<file path="config.mk">
export PLATFORM = asap7
export DESIGN_NAME = trace_stream_arbiter
export DESIGN_NICKNAME = d
export VERILOG_FILES = /design/src/rtl/trace_stream_arbiter.sv
export SDC_FILE = /design/constraint.sdc
export NUM_CORES = 1
export LEC_CHECK = 0
export BUFFER_PORTS_ARGS = -buffer_cell BUFx2_ASAP7_75t_R
export CAP_MARGIN = 30
export CORE_MARGIN = 1
export CORE_UTILIZATION = 34
export CORNER = TC
export CTS_CLUSTER_DIAMETER = 25
export CTS_CLUSTER_SIZE = 8
export DETAILED_ROUTE_END_ITERATION = 10
export PLACE_DENSITY = 0.61
export RECOVER_POWER = 50
export SYNTH_ARGS = -nofsm -noshare
export SYNTH_HDL_FRONTEND = slang
export SYNTH_SLANG_ARGS = --single-unit
export TNS_END_PERCENT = 5
</file>
<file path="constraint.sdc">
# times in ps, capacitances in fF
create_clock -name clk -period 390 [get_ports clk]
set_input_delay 78 -clock clk [delete_from_list [all_inputs] [get_ports clk]]
set_output_delay 78 -clock clk [all_outputs]
set_load 10 [all_outputs]
</file>
<file path="src/rtl/trace_stream_arbiter.sv">
// ============================================================================
// Module   : trace_stream_arbiter
// Purpose  : Shares one checker character input between two '^'...'#' framed
//            trace producers. Messages are granted whole, never interleaved.
// Revision : 1.0
// ============================================================================
`default_nettype none

module trace_stream_arbiter #(
    parameter int unsigned STALL_MAX = 16
) (
    input  logic       clk,
    input  logic       reset,
    input  logic [7:0] req0_char,
    input  logic       req0_valid,
    output logic       req0_ready,
    input  logic [7:0] req1_char,
    input  logic       req1_valid,
    output logic       req1_ready,
    output logic [7:0] char,
    output logic       char_valid,
    output logic       grant,
    output logic       busy,
    output logic       msg_done,
    output logic [7:0] abort_cnt
);

    localparam logic [7:0] SOF        = 8'h5E;
    localparam logic [7:0] EOF        = 8'h23;
    localparam logic [7:0] STALL_LAST = 8'(STALL_MAX - 1);

    typedef enum logic [1:0] {
        IDLE  = 2'd0,
        LOCK  = 2'd1,
        ABORT = 2'd2
    } state_t;

    state_t     state;
    logic       rr_ptr;
    logic [7:0] stall_cnt;

    logic       any_valid;
    logic       cand;
    logic       src;
    logic [7:0] src_char;
    logic       take;

    // Ready is a pure function of registered state plus the live valids;
    // it is forced low while reset is held.
    always_comb begin
        any_valid  = req0_valid | req1_valid;
        cand       = (req0_valid && req1_valid) ? rr_ptr : req1_valid;
        req0_ready = 1'b0;
        req1_ready = 1'b0;
        if (reset) begin
            case (state)
                IDLE: begin
                    req0_ready = any_valid & ~cand;
                    req1_ready = any_valid &  cand;
                end
                LOCK: begin
                    req0_ready = ~grant;
                    req1_ready =  grant;
                end
                default: ;
            endcase
        end
        src      = (state == LOCK) ? grant : cand;
        src_char = src ? req1_char : req0_char;
        take     = (req0_valid & req0_ready) | (req1_valid & req1_ready);
    end

    assign busy = (state == LOCK);

    always_ff @(posedge clk or negedge reset) begin
        if (!reset) begin
            state      <= IDLE;
            char       <= 8'h00;
            char_valid <= 1'b0;
            grant      <= 1'b0;
            msg_done   <= 1'b0;
            abort_cnt  <= 8'h00;
            rr_ptr     <= 1'b0;
            stall_cnt  <= 8'h00;
        end else begin
            char_valid <= 1'b0;
            msg_done   <= 1'b0;
            case (state)
                IDLE: begin
                    // Non-'^' characters are swallowed to resynchronise on a frame start.
                    if (take && src_char == SOF) begin
                        char       <= src_char;
                        char_valid <= 1'b1;
                        grant      <= src;
                        stall_cnt  <= 8'h00;
                        state      <= LOCK;
                    end
                end
                LOCK: begin
                    if (take) begin
                        char       <= src_char;
                        char_valid <= 1'b1;
                        stall_cnt  <= 8'h00;
                        if (src_char == EOF) begin
                            msg_done <= 1'b1;
                            rr_ptr   <= ~grant;
                            state    <= IDLE;
                        end
                    end else if (stall_cnt == STALL_LAST) begin
                        // The NUL emitted here is visible during the ABORT cycle itself.
                        char       <= 8'h00;
                        char_valid <= 1'b1;
                        stall_cnt  <= 8'h00;
                        rr_ptr     <= ~grant;
                        if (abort_cnt != 8'hFF) begin
                            abort_cnt <= abort_cnt + 8'd1;
                        end
                        state      <= ABORT;
                    end else begin
                        stall_cnt <= stall_cnt + 8'd1;
                    end
                end
                ABORT: begin
                    state <= IDLE;
                end
                default: begin
                    state <= IDLE;
                end
            endcase
        end
    end

endmodule

`default_nettype wire

</file>
<file path="asap7_excerpts/config.mk">
# Excerpt of asap7/config.mk
# The design's config.mk overrides what is set with ?=.
export DONT_USE_CELLS          = *x1p*_ASAP7* *xp*_ASAP7*
export DONT_USE_CELLS          += SDF* ICG*
export PLACE_DENSITY ?= 0.60
export MIN_ROUTING_LAYER       ?= M2
export MIN_CLK_ROUTING_LAYER   ?= M4
export MAX_ROUTING_LAYER       ?= M7
</file>
<file path="asap7_excerpts/tech.lef">
# Excerpt of asap7/lef/asap7_tech_1x_201209.lef
LAYER M2
  TYPE ROUTING ;
  DIRECTION HORIZONTAL ;
  WIDTH 0.018 ;
  PITCH 0.045 0.036 ;
END M2
LAYER M3
  TYPE ROUTING ;
  DIRECTION VERTICAL ;
  PITCH 0.036 ;
  WIDTH 0.018 ;
END M3
LAYER M4
  TYPE ROUTING ;
  DIRECTION HORIZONTAL ;
  PITCH 0.048 ;
  WIDTH 0.024 ;
END M4
LAYER M5
  TYPE ROUTING ;
  DIRECTION VERTICAL ;
  PITCH 0.048 ;
  WIDTH 0.024 ;
END M5
LAYER M6
  TYPE ROUTING ;
  DIRECTION HORIZONTAL ;
  PITCH 0.064 ;
  WIDTH 0.032 ;
END M6
LAYER M7
  TYPE ROUTING ;
  DIRECTION VERTICAL ;
  PITCH 0.064 ;
  WIDTH 0.032 ;
  TYPE ROUTING ;
  DIRECTION VERTICAL ;
END M7
# Excerpt of asap7/lef/asap7sc7p5t_28_R_1x_220121a.lef
SITE asap7sc7p5t
  CLASS CORE ;
  SIZE 0.054 BY 0.270 ;
END asap7sc7p5t
</file>
<file path="asap7_excerpts/setRC.tcl">
# Excerpt of asap7/setRC.tcl
# Resistance in kohm and capacitance in fF, per um of wire. Final timing uses extracted values instead.
set_layer_rc -layer M2 -resistance 4.62311E-02 -capacitance 1.84542E-01
set_layer_rc -layer M3 -resistance 3.63251E-02 -capacitance 1.53955E-01
set_layer_rc -layer M4 -resistance 2.03083E-02 -capacitance 1.89434E-01
set_layer_rc -layer M5 -resistance 1.93005E-02 -capacitance 1.71593E-01
set_layer_rc -layer M6 -resistance 1.18619E-02 -capacitance 1.76146E-01
set_layer_rc -layer M7 -resistance 1.25311E-02 -capacitance 1.47030E-01
set_wire_rc -signal -resistance 3.23151E-02 -capacitance 1.73323E-01
set_wire_rc -clock -resistance 5.13971E-02 -capacitance 1.44549E-01
</file>
<file path="asap7_excerpts/cells.lib">
/* Excerpt of the cell library that the flow read, with its values unchanged. It holds, for a
   selection of cell families, the type with the most instances after synthesis (run 1). It also
   covers part of the worst setup path after layout (run 1). Delay tables are given for some arcs of
   that path. Of an arc's conditions, only those that set its delay on the path are kept. Units and
   nominal conditions, the same in each file, are given once. Everything else is left out. */
/* asap7/lib/NLDM/asap7sc7p5t_AO_RVT_TT_nldm_211120.lib.gz */
library (asap7sc7p5t_AO_RVT_TT_nldm_211120) {
  delay_model : table_lookup;
  capacitive_load_unit (1,ff);
  leakage_power_unit : "1pW";
  time_unit : "1ps";
  voltage_unit : "1V";
  input_threshold_pct_fall : 50;
  input_threshold_pct_rise : 50;
  nom_temperature : 25;
  nom_voltage : 0.7;
  output_threshold_pct_fall : 50;
  output_threshold_pct_rise : 50;
  slew_lower_threshold_pct_fall : 10;
  slew_lower_threshold_pct_rise : 10;
  slew_upper_threshold_pct_fall : 90;
  slew_upper_threshold_pct_rise : 90;
  operating_conditions (PVT_0P7V_25C) {
    process : 1;
    temperature : 25;
    voltage : 0.7;
  }
  lu_table_template (delay_template_7x7_x1) {
    variable_1 : input_net_transition;
    variable_2 : total_output_net_capacitance;
  }
  cell (AO21x1_ASAP7_75t_R) {
    area : 0.08748;
    leakage_power () {
      value : 121.333;
    }
    pin (Y) {
      direction : output;
      function : "(A1 * A2) + (B)";
    }
    pin (A1) {
      direction : input;
      capacitance : 0.556025;
    }
    pin (A2) {
      direction : input;
      capacitance : 0.57002;
    }
    pin (B) {
      direction : input;
      capacitance : 0.570737;
    }
  }
  cell (AO221x1_ASAP7_75t_R) {
    area : 0.1458;
    pin (Y) {
      direction : output;
      function : "(A1 * A2) + (B1 * B2) + (C)";
      timing () {
        related_pin : "A1";
        timing_sense : positive_unate;
        timing_type : combinational;
        when : "(A2 * B1 * !B2 * !C)";
        cell_fall (delay_template_7x7_x1) {
          index_1 ("5, 10, 20, 40, 80, 160, 320");
          index_2 ("0.72, 1.44, 2.88, 5.76, 11.52, 23.04, 46.08");
          values ( \
            "28.8055, 32.371, 38.2994, 48.591, 67.7152, 105.177, 179.87", \
            "30.0075, 33.5783, 39.5075, 49.7775, 68.9144, 106.39, 181.078", \
            "32.0671, 35.6536, 41.5756, 51.8705, 70.9952, 108.471, 183.159", \
            "35.7543, 39.3715, 45.3258, 55.6424, 74.7421, 112.226, 186.917", \
            "41.1159, 44.8649, 51.0079, 61.377, 80.6674, 118.129, 192.805", \
            "48.7278, 52.7553, 59.2069, 69.981, 89.4735, 127.1, 201.882", \
            "58.8675, 63.3675, 70.3724, 81.7132, 101.499, 139.191, 214.034" \
          );
        }
      }
    }
    pin (A1) {
      direction : input;
      capacitance : 0.47191;
    }
    pin (A2) {
      direction : input;
      capacitance : 0.437606;
    }
    pin (B1) {
      direction : input;
      capacitance : 0.517836;
    }
    pin (B2) {
      direction : input;
      capacitance : 0.484954;
    }
    pin (C) {
      direction : input;
      capacitance : 0.481658;
    }
  }
}
/* asap7/lib/NLDM/asap7sc7p5t_INVBUF_RVT_TT_nldm_220122.lib.gz */
library (asap7sc7p5t_INVBUF_RVT_TT_nldm_211120) {
  lu_table_template (delay_template_7x7_x1) {
    variable_1 : input_net_transition;
    variable_2 : total_output_net_capacitance;
  }
  cell (INVx1_ASAP7_75t_R) {
    area : 0.04374;
    leakage_power () {
      value : 51.1588;
    }
    pin (Y) {
      direction : output;
      function : "!A";
    }
    pin (A) {
      direction : input;
      capacitance : 0.619928;
    }
  }
  cell (INVx2_ASAP7_75t_R) {
    area : 0.05832;
    pin (Y) {
      direction : output;
      function : "!A";
      timing () {
        related_pin : "A";
        timing_sense : negative_unate;
        timing_type : combinational;
        cell_fall (delay_template_7x7_x1) {
          index_1 ("5, 10, 20, 40, 80, 160, 320");
          index_2 ("1.44, 2.88, 5.76, 11.52, 23.04, 46.08, 92.16");
          values ( \
            "5.72438, 8.12161, 12.8499, 22.1735, 40.862, 78.2716, 153.012", \
            "7.30973, 9.83937, 14.5092, 23.8839, 42.5137, 79.938, 154.639", \
            "9.59509, 12.9774, 18.1067, 27.4291, 46.1422, 83.5147, 158.124", \
            "12.5998, 17.2747, 24.2315, 34.7631, 53.3924, 90.5851, 165.239", \
            "16.4394, 22.9061, 32.6405, 46.77, 67.9027, 104.956, 179.416", \
            "21.1929, 30.1373, 43.4081, 62.7872, 91.71, 134.283, 208.809", \
            "26.7563, 38.9331, 57.5861, 84.5454, 124.127, 182.486, 267.653" \
          );
        }
      }
    }
    pin (A) {
      direction : input;
      capacitance : 1.19281;
    }
  }
}
/* asap7/lib/NLDM/asap7sc7p5t_SEQ_RVT_TT_nldm_220123.lib */
library (asap7sc7p5t_SEQ_RVT_TT_nldm_220123) {
  cell (DFFASRHQNx1_ASAP7_75t_R) {
    area : 0.37908;
    leakage_power () {
      value : 288.555;
    }
    pin (QN) {
      direction : output;
      function : "IQN";
    }
    pin (CLK) {
      direction : input;
      capacitance : 0.462899;
    }
    pin (D) {
      direction : input;
      capacitance : 0.561679;
    }
    pin (RESETN) {
      direction : input;
      capacitance : 0.73979;
    }
    pin (SETN) {
      direction : input;
      capacitance : 1.07945;
    }
    ff (IQN,IQNN) {
      clear : "!SETN";
      clocked_on : "CLK";
      next_state : "!D";
      preset : "!RESETN";
    }
  }
}
/* asap7/lib/NLDM/asap7sc7p5t_SIMPLE_RVT_TT_nldm_211120.lib.gz */
library (asap7sc7p5t_SIMPLE_RVT_TT_nldm_211120) {
  cell (NAND2x1_ASAP7_75t_R) {
    area : 0.08748;
    leakage_power () {
      value : 91.2355;
    }
    pin (Y) {
      direction : output;
      function : "(!A) + (!B)";
    }
    pin (A) {
      direction : input;
      capacitance : 0.990183;
    }
    pin (B) {
      direction : input;
      capacitance : 0.990331;
    }
  }
}
</file>
* After elaboration in Yosys (flattened, before gate mapping)
Cells that the tools add are included. Widths: inputs -> output; s select.
Operators by class: $add $sub $neg 2, multipliers 0, divide/modulo/power cells 0, order comparisons 0, eq/ne operators 9, shift-type cells 0, muxes and demuxes 30, bitwise gates (word level) 9, reductions and logical operators 11
Operators by type and width (number):
- $mux 8 | 7
- $pmux 8 s2 | 2
- $add 8x1->8 const B | 2
- $mux 1 | 13
- $reduce_and 3->1 | 3
- $eq 8x4->1 const B | 1
- $eq 8x6->1 const B | 1
- $eq 8x7->1 const B | 1
- $mux 2 | 4
- $ne 8x8->1 const B | 1
- $pmux 1 s2 | 3
- $and 1x1->1 | 4
- $pmux 2 s2 | 1
- $reduce_and 2->1 | 2
- $reduce_and 4->1 | 1
- $reduce_bool 2->1 | 2
- $ne 3x1->1 const B | 1
- $ne 3x2->1 const B | 1
- $not 1->1 | 3
- $eq 2x1->1 const B | 1
- $logic_and 1x1->1 | 2
- $logic_not 2->1 | 1
- $ne 2x1->1 const B | 1
- $ne 2x2->1 const B | 1
- $or 1x1->1 | 2
Storage, ports and cells: register bits after elaboration 30, bits in latches 0, memory bits (writable) 0, ROM bits 0, input bits 20, output and inout bits 22, word-level logic and storage cells 69, memories 0

* Longest topological paths before layout
Gate-level depths: netlist (run 1).
depth in word-level cells 11, mapped depth 7, gate-level depth less buffers 7

* Worst setup path before layout (run 1)
No wires, ideal clock.
kind register to register, start register grant, end register char[0], arrival 291.8 ps, required time 363.2 ps, setup slack 71.3 ps, cell stages (with the launch flop) 8, buffers on the path 1, cells stage by stage DFFASRHQNx1 -> INVx2 -> AO211x2 -> AND2x2 -> OA21x2 -> BUFx3 -> AOI21x1 -> OAI21x1
On the way: cells in the longest elaborated chain, start to end 8, elaborated cells on any way between the ends 18
RTL lines:
- from (decl) | RTL line 22 | output logic grant,
- from (signal assigned) | RTL line 94 | grant <= src;
- $not 1->1 | RTL line 62 | req0_ready = ~grant;
- $pmux 1 s2 | RTL line 56 | case (state)
- $mux 1 | RTL line 55 | if (reset) begin
- $and 1x1->1 | RTL line 70 | take = (req0_valid & req0_ready) | (req1_valid & req1_ready);
- $or 1x1->1 | RTL line 70
- $logic_and 1x1->1 | RTL line 91 | if (take && src_char == SOF) begin
- $ne 2x2->1 (no line)
- $reduce_and 3->1 (no line)
- to (signal assigned) | RTL line 92 | char <= src_char;
- to (signal assigned) | RTL line 101 | char <= src_char;
- to (decl) | RTL line 20 | output logic [7:0] char,
Parallel ways exist; a longest one is shown, timed or not. The select of a mux whose other input is x is not followed. A chain may end at the register's enable or synchronous reset.

* Final worst setup path (run 1)
start register state[0], end register char[7]
On the way: cells in the longest elaborated chain, start to end 8, elaborated cells on any way between the ends 20
RTL lines:
- from (decl) | RTL line 38 | state_t state;
- from (signal assigned) | RTL line 77 | state <= IDLE;
- from (signal assigned) | RTL line 96 | state <= LOCK;
- from (signal assigned) | RTL line 107 | state <= IDLE;
- $eq 2x1->1 or $logic_not 2->1 (tied branches) | RTL line 56, 68, 88
- $pmux 1 s2 | RTL line 56
- $mux 1 | RTL line 55
- $and 1x1->1 | RTL line 70
- $or 1x1->1 | RTL line 70
- $logic_and 1x1->1 | RTL line 91
- $ne 2x2->1 (no line)
- $reduce_and 3->1 (no line)
Parallel ways exist; a longest one is shown, timed or not. The select of a mux whose other input is x is not followed.

* Use of the excerpt's cells after synthesis (run 1)
Cells by type:
- INVx1 | number 35, area 1.531 µm²
- DFFASRHQNx1 | number 30, area 11.372 µm²
- AO21x1 | number 23, area 2.012 µm²
- NAND2x1 | number 14, area 1.225 µm²
- INVx2 | number 5, area 0.292 µm²
- AO221x1 | number 2, area 0.292 µm²
- other types (26) | number 108, area 12.743 µm²
- total | number 217, area 29.466 µm²

* Worst setup path after layout (run 1), arc by arc
Loads are pin plus wire capacitance. Wire resistance can move a delay away from a plain table lookup.
Start of the path: kind register to register, launch clock arrival 51.6 ps
Arc by arc:
- DFFASRHQNx1 | arc CLK->QN, edges rise->rise, wire delay to the input 0.0 ps, slew at the input 32.3 ps, load capacitance 4.55 fF, cell delay 81.6 ps, arrival at the output 133.1 ps
- INVx2 | arc A->Y, edges rise->fall, wire delay to the input 0.1 ps, slew at the input 55.3 ps, load capacitance 4.93 fF, cell delay 24.6 ps, arrival at the output 157.9 ps
- AO221x1 | arc A1->Y, edges fall->fall, wire delay to the input 0.8 ps, slew at the input 31.2 ps, load capacitance 1.99 fF, cell delay 39.9 ps, arrival at the output 198.6 ps
- AND2x2 | arc B->Y, edges fall->fall, wire delay to the input 0.2 ps, slew at the input 21.8 ps, load capacitance 2.47 fF, cell delay 27.0 ps, arrival at the output 225.8 ps
- OAI21x1 | arc A1->Y, edges fall->rise, wire delay to the input 0.3 ps, slew at the input 13.7 ps, load capacitance 12.68 fF, cell delay 58.7 ps, arrival at the output 284.8 ps
- AOI21x1 | arc A1->Y, edges rise->fall, wire delay to the input 2.1 ps, slew at the input 120.6 ps, load capacitance 11.17 fF, cell delay 72.8 ps, arrival at the output 359.7 ps
- OAI21x1 | arc A1->Y, edges fall->rise, wire delay to the input 0.5 ps, slew at the input 96.2 ps, load capacitance 0.80 fF, cell delay 27.9 ps, arrival at the output 388.2 ps
End of the path: arrival 388.2 ps, required time 419.2 ps, setup slack 31.0 ps

==> results.yml, run 1 <==
synth:
  synthAdderAreaFrac_pct: 0
  synth_flop_cell: "DFFASRHQNx1_ASAP7_75t_R"
  ys_warn_count: 1
  combinational_family_with_the_most_area_after_synthesis: "compound AO/OA/AOI/OAI gates"
  netlist-cell-type-count: 32
  postSynthRegisterBits: 30
  post_synth.cell_area_avg_um2: 0.1358
  syn_inst: 217
  post_synthesis_compound_gate_area_fraction_pct: 29.34
  synth-xor-area-share_pct: 3.266
  post_synthesis_sequential_area_ratio_pct: 38.59
  netlist_area_before_placement_um2: 29.47
  synthArstFlopShare_pct: 100.0
  synth_simple_gate_area_share_pct: 20.93
floorplanning:
  die_area_um2: 127.9
  dieHeight_um: 11.31
  io_pins: 42
  floorplan.initialDensity_pct: 34.76
  coreArea_um2: 84.77
  num_rows: 34
  fp.dieW_um: 11.31
sta:
  slew_viol_final: 0
  finalWorstPathRequiredPeriod_ps: 359.0
  hold_viol: 0
  final.setup.tns_ps: 0
  worst_pin_slew_ps: 120.6
  slew_headroom_pct: 62.30
  rsz_0062_raised_after_global_routing: "no"
  final_setup_viols: 0
  max_clock_freq_mhz: 2785
  timing.clock.skew_ps: 6.173
  period_share_pct: 92.05
power_and_ir_drop:
  combinationalPowerShare_pct: 53.2
  totalPowerFinal_w: 0.0003896
  power.share.switching_pct: 47.77
  power.net_switching_w: 0.0001861
  cell_internal_pwr_w: 0.0002035
  leakagePower_nw: 25.79
  power.clock.fraction_pct: 17.3
  vdd_drop_max_mv: 2.704
  power.share.sequential_pct: 29.5
  power_density_of_the_placed_cells_mw_per_mm2: 10720
critical_path:
  critical_path.cell_chain: "INVx2 -> AO221x1 -> AND2x2 -> OAI21x1 -> AOI21x1 -> OAI21x1"
  cp_slowest_stage_delay_ps: 82
  path_buf_inv: 1
  cp_data_arrival_time_ps: 388
  reg2reg_depth: 6
  timing.critical_path.max_delay_family: "compound AO/OA/AOI/OAI gates"
  critical_path_class: "reg -> reg"
  critical-path-top-cell-by-count: "OAI21x1_ASAP7_75t_R"
  rr_startpoint: "state[0]$_DFFE_PN0P_"
  regToRegSetupSlack_ps: 31
  crit_path_start_kind: "register"
  standard_cell_with_the_maximum_stage_delay_on_the_critical_path: "DFFASRHQNx1_ASAP7_75t_R"
  timing.critical_path.required_ps: 419
  rr_endpoint: "char[7]$_DFFE_PN0P_"
  critical_path.endpoint_type: "register"
  critical_path.max_fanout: 12
clock_network:
  cts.sinks: 30
  buffer_type_at_the_clock_tree_root: "BUFx2_ASAP7_75t_R"
  clock_latency_reported_for_the_late_side_of_the_worst_skew_pair_ps: 52
  clock_tree.buffer_depth: 2
  cts-resized-gates: 0
  h_tree_lvl_count: 2
  tritoncts_buffer_count: 5
  tritoncts_clock_tree: "built"
  cts-hold-fix-buffers: 0
  post-cts-setup-buffers: 0
  clkSlewWorstSetupHoldPaths_ps: 32
outcome:
  run_status: "finished, final reports clean"
global_route:
  grt_start_max_net_pins: 28
  grt-ovfl-total: 0
  grt_pass1_vias: 2175
  grt_use_total_pct: 5.987
  grt_pass1_wl_um: 980
cells_and_area:
  layout_overhead_on_the_synthesized_area_pct: 23.31
  antenna-diode-count: 0
  layout-drive-gt1-share_pct: 32.42
  stdcell_area_um2: 36.33
  num-nets-final: 312
  ff_latch_area_um2: 11.37
  multiInputGateArea_um2: 15.78
  layout.filler_cells: 469
  post-route-util_pct: 42.86
placement:
  gp_routability_congestion: 0.5314
  detailed_place.area_um2: 35.52
  port_buffers: 41
  dp_hpwl_um: 452.2
routing:
  avgRoutedWirePerCell_um: 1.601
  detailroute.wirelength.m3_um: 259
  first_pass_iters: 3
  via_per_inst: 6.266
  top_layer: "M5"
  antenna_violation_net_count_after_detailed_routing: 0
  m2_length_um: 226
  dr_wl_m4_um: 60
  wirelength_um: 578
  post-route-drc-count: 0
  drt_iter0_markers: 25
  routed-via-count: 2262
hold_path:
  hold_path.class: "in -> async"
job:
  max_cap_viol_count: 0
## state kept, by name, summed over array words and instances (netlist names)
name	flops
grant	1
stall_cnt	8
msg_done	1
rr_ptr	1
abort_cnt	8
state	2
char_valid	1
char	8
## placed cells by master (no fill, tap or decap), drive strengths merged
cell type,instances
INV,41
AND3,11
AND4,5
AO22,1
AND5,2
OA31,1
DFFASRHQN,30
AOI21,6
AND2,10
AO32,3
AO211,9
OA211,6
OR4,3
AO21,23
OR5,3
OAI21,11
NOR3,1
TIEHI,30
AOI211,2
XNOR2,5
OR2,1
BUF,51
AO221,2
XOR2,1
NAND2,14
NOR2,5
OA21,5
OR3,11
## cells in the mapped netlist, types with 6 or more instances
library cell	number	share of area (%)
INVx1_ASAP7_75t_R	35	5.2
DFFASRHQNx1_ASAP7_75t_R	30	39
AO21x1_ASAP7_75t_R	23	6.8
NAND2x1_ASAP7_75t_R	14	4.2
AND3x1_ASAP7_75t_R	11	3.3
OAI21x1_ASAP7_75t_R	11	4.4
OR3x1_ASAP7_75t_R	11	3.3
AND2x2_ASAP7_75t_R	9	2.7
AO211x2_ASAP7_75t_R	9	7.1
AOI21x1_ASAP7_75t_R	6	2.4
OA211x2_ASAP7_75t_R	6	2.4
## power by group through the flow
| stage | logic (W) | registers [W] | clock network [W] |
|---|---|---|---|
| floorplan | 0.000174 | 0.000114 | 0 |
| global placement | 0.000208 | 0.000118 | 0 |
| detailed placement | 0.000208 | 0.000118 | 0 |
| CTS | 0.000209 | 0.000115 | 0.0000698 |
| global route | 0.000217 | 0.000117 | 0.0000724 |
| finish | 0.000207 | 0.000115 | 0.0000674 |
## area by class of cell
type                            count  area share [%]
Multi-Input combinational cell    141           43.42
Sequential cell                    30           31.30
Timing Repair Buffer               44           8.908
Tap cell                           68           5.457
Inverter                           40           5.016
Tie cell                           30           3.612
Clock buffer                        7           2.047
Clock inverter                      1          0.2408
## routing by layer
metal / vias up / track usage (%)
M7: - / 0
M6: 0 / 0
M5: 0 / 2.298
M4: 35 / 1.992
M3: 132 / 10.90
M2: 1219 / 14.40
M1: 876 / -
## worst max-delay path by stage
stage,startpoint,to,cells past startpoint
floorplan,grant$_DFFE_PN0P_,char[0]$_DFFE_PN0P_,7
global placement,req1_valid,char[0]$_DFFE_PN0P_,7
detailed placement,req1_valid,char[1]$_DFFE_PN0P_,7
CTS,state[0]$_DFFE_PN0P_,char[1]$_DFFE_PN0P_,6
global route,state[0]$_DFFE_PN0P_,char[7]$_DFFE_PN0P_,6
finish,state[0]$_DFFE_PN0P_,char[7]$_DFFE_PN0P_,6
## through the flow
step	cells	setup slack, ps	hold slack (ps)
global placement	353	31.95	58.51
floorplan	246	71.34	56.84
finish	361	30.99	16.67
CTS	361	31.12	14.97
global route	361	14.62	13.28
detailed placement	353	27.95	59.45
## logic make-up after synthesis
logic type      after synthesis
other cells                   1
compound gates               69
simple gates                 66
xor+xnor                      6
flops                        30
buf+inv                      45
No activity file was read; power rests on OpenSTA's default activity.
==> inputs of run 2 (changes only) <==
- clock period: 390 -> 450 ps (I/O delays scaled with it)
==> run 2 against run 1 <==
  * Non-clock buffer count is the same
  * Clock-buffer cell count decreased by 1
  * Combinational power is 13% lower
  * Worst hold slack improved by 17 ps
  * Cell count stayed put
  * Clock skew is 0.35 ps lower
  * Core utilization down 0.29 points
  * Clock power down 33%
  * Die area unchanged
  * Sequential cell count unchanged
  * Cell area down 0.68%
  * Via count is 1.5% lower
  * Critical path type unchanged
  * Largest power group unchanged
==> results.yml, run 2 (same netlist as run 1, synthesis figures left out) <==
power_and_ir_drop:
  power.clock.fraction_pct: 14.0
  power.net_switching_w: 0.0001615
  vdd_drop_max_mv: 2.399
  totalPowerFinal_w: 0.0003243
  leakagePower_nw: 25.33
  power.share.switching_pct: 49.80
  cell_internal_pwr_w: 0.0001627
  combinationalPowerShare_pct: 55.4
  power.share.sequential_pct: 30.6
  power_density_of_the_placed_cells_mw_per_mm2: 8986
job:
  max_cap_viol_count: 0
cells_and_area:
  layout_top_registers: "abort_cnt x8, char x8, stall_cnt x8"
  multiInputGateArea_um2: 15.78
  antenna-diode-count: 0
  layout_overhead_on_the_synthesized_area_pct: 22.46
  stdcell_area_um2: 36.09
  layout-drive-gt1-share_pct: 32.08
  layout.filler_cells: 438
  ff_latch_area_um2: 11.37
  most_common_cell_after_layout_fill_and_taps_aside: "BUFx2_ASAP7_75t_R"
  num-nets-final: 312
  layout.cells.most_common_list: "BUFx2_ASAP7_75t_R, INVx1_ASAP7_75t_R, DFFASRHQNx1_ASAP7_75t_R, TIEHIx1_ASAP7_75t_R, AO21x1_ASAP7_75t_R"
clock_network:
  tritoncts_clock_tree: "built"
  clock_latency_reported_for_the_late_side_of_the_worst_skew_pair_ps: 52
  h_tree_lvl_count: 2
  post-cts-setup-buffers: 0
  cts-hold-fix-buffers: 0
  buffer_type_at_the_clock_tree_root: "BUFx2_ASAP7_75t_R"
  tritoncts_buffer_count: 5
  cts-resized-gates: 0
  clkSlewWorstSetupHoldPaths_ps: 34
  cts.sinks: 30
  clock_tree.buffer_depth: 2
sta:
  max_clock_freq_mhz: 2760
  final_setup_viols: 0
  finalWorstPathRequiredPeriod_ps: 362.3
  rsz_0062_raised_after_global_routing: "no"
  final.hold.worst_slack_ps: 33.97
  hold_viol: 0
  timing.clock.skew_ps: 5.827
  final.setup.tns_ps: 0
  worst_pin_slew_ps: 111.6
  slew_viol_final: 0
  slew_headroom_pct: 65.13
  period_share_pct: 80.50
critical_path:
  path_buf_inv: 1
  cp_data_arrival_time_ps: 395
  critical_path.cell_chain: "INVx1 -> OR3x1 -> AND4x1 -> OA211x2 -> AOI21x1 -> OAI21x1"
  timing.critical_path.max_delay_family: "compound AO/OA/AOI/OAI gates"
  critical_path_class: "reg -> reg"
  standard_cell_with_the_maximum_stage_delay_on_the_critical_path: "DFFASRHQNx1_ASAP7_75t_R"
  cp_slowest_stage_delay_ps: 88
  crit_path_start_kind: "register"
  timing.critical_path.required_ps: 482
  critical_path.max_fanout: 12
  critical_path.endpoint_type: "register"
routing:
  first_pass_iters: 3
  avgRoutedWirePerCell_um: 1.590
  m2_length_um: 236
  detailroute.wirelength.m3_um: 265
  antenna_violation_net_count_after_detailed_routing: 0
  routed-via-count: 2229
  drt_iter0_markers: 54
  via_per_inst: 6.175
  wirelength_um: 574
  post-route-drc-count: 0
  dr_wl_m4_um: 44
floorplanning:
  fp.dieW_um: 11.31
  floorplan.initialDensity_pct: 34.76
  die_area_um2: 127.9
  dieHeight_um: 11.31
  coreArea_um2: 84.77
  io_pins: 42
  num_rows: 34
global_route:
  grt_pass1_vias: 2096
  grt_pass1_wl_um: 939
  grt_use_total_pct: 5.758
  grt_start_max_net_pins: 23
  grt-ovfl-total: 0
placement:
  detailed_place.area_um2: 35.52
  port_buffers: 41
  gp_routability_congestion: 0.5320
  dp_hpwl_um: 455
hold_path:
  hold_path.class: "in -> async"
outcome:
  run_status: "finished, final reports clean"
## run 2: cell count changes in the layout (fill, tap and decap cells not counted), sizes merged
cell / previous run / this run
INV: 41 / 42
BUF: 51 / 50
## run 2: worst paths after layout
check / startpoint / end / slack [ps] / cells past startpoint
min in group clk: abort_cnt[7]$_DFFE_PN0P_ / abort_cnt[7]$_DFFE_PN0P_ / 58 / 1
worst min-delay path: reset / abort_cnt[4]$_DFFE_PN0P_ / 34 / 1
max in group asynchronous: reset / char[7]$_DFFE_PN0P_ / 325 / 2
worst min register to register: abort_cnt[7]$_DFFE_PN0P_ / abort_cnt[7]$_DFFE_PN0P_ / 58 / 1
worst max-delay path: state[1]$_DFFE_PN0P_ / char[2]$_DFFE_PN0P_ / 88 / 6
worst max register to register: state[1]$_DFFE_PN0P_ / char[2]$_DFFE_PN0P_ / 88 / 6
## run 2: routing by layer
metal | global-route usage (%) | up-vias | part of all wire (%)
M1 | - | 876 | -
M2 | 13.27 | 1206 | 41
M3 | 10.95 | 111 | 46
M4 | 2.120 | 36 | 7.7
M5 | 1.999 | 0 | 4.7
M6 | 0 | 0 | 0
M7 | 0 | - | 0
## run 2: power groups by stage
stage / Sequential (W) / Combinational [W] / Clock (W)
after CTS: 0.0000996 / 0.000181 / 0.0000460
final: 0.0000992 / 0.000180 / 0.0000454
after floorplan: 0.0000989 / 0.000151 / 0
after global placement: 0.000101 / 0.000180 / 0
after global routing: 0.000101 / 0.000187 / 0.0000484
after detailed placement: 0.000102 / 0.000181 / 0
## run 2: area by class of cell
type	instances	area share [%]
multi-input cells	141	43.72
flip-flops and latches	30	31.52
repair buffers	44	8.970
well taps	68	5.495
inverters	40	5.010
tie cells	30	3.636
clock buffers	6	1.212
clock inverters	2	0.4444
## run 2: stage by stage
| step | cells | setup WS, ps | utilization (%) |
|---|---|---|---|
| after floorplan | 246 | 131.3 | - |
| after detailed placement | 353 | 84.50 | 41.90 |
| after global routing | 361 | 72.50 | 42.57 |
| final | 361 | 87.73 | 42.57 |
| after CTS | 361 | 87.92 | 42.60 |
| after global placement | 353 | 88.01 | 41.90 |
## run 2: worst register-to-register path: stages (launching register included)
cell	delay, ps
DFFASRHQNx1_ASAP7_75t_R	88
INVx1_ASAP7_75t_R	23
OR3x1_ASAP7_75t_R	49
AND4x1_ASAP7_75t_R	49
OA211x2_ASAP7_75t_R	55
AOI21x1_ASAP7_75t_R	52
OAI21x1_ASAP7_75t_R	28
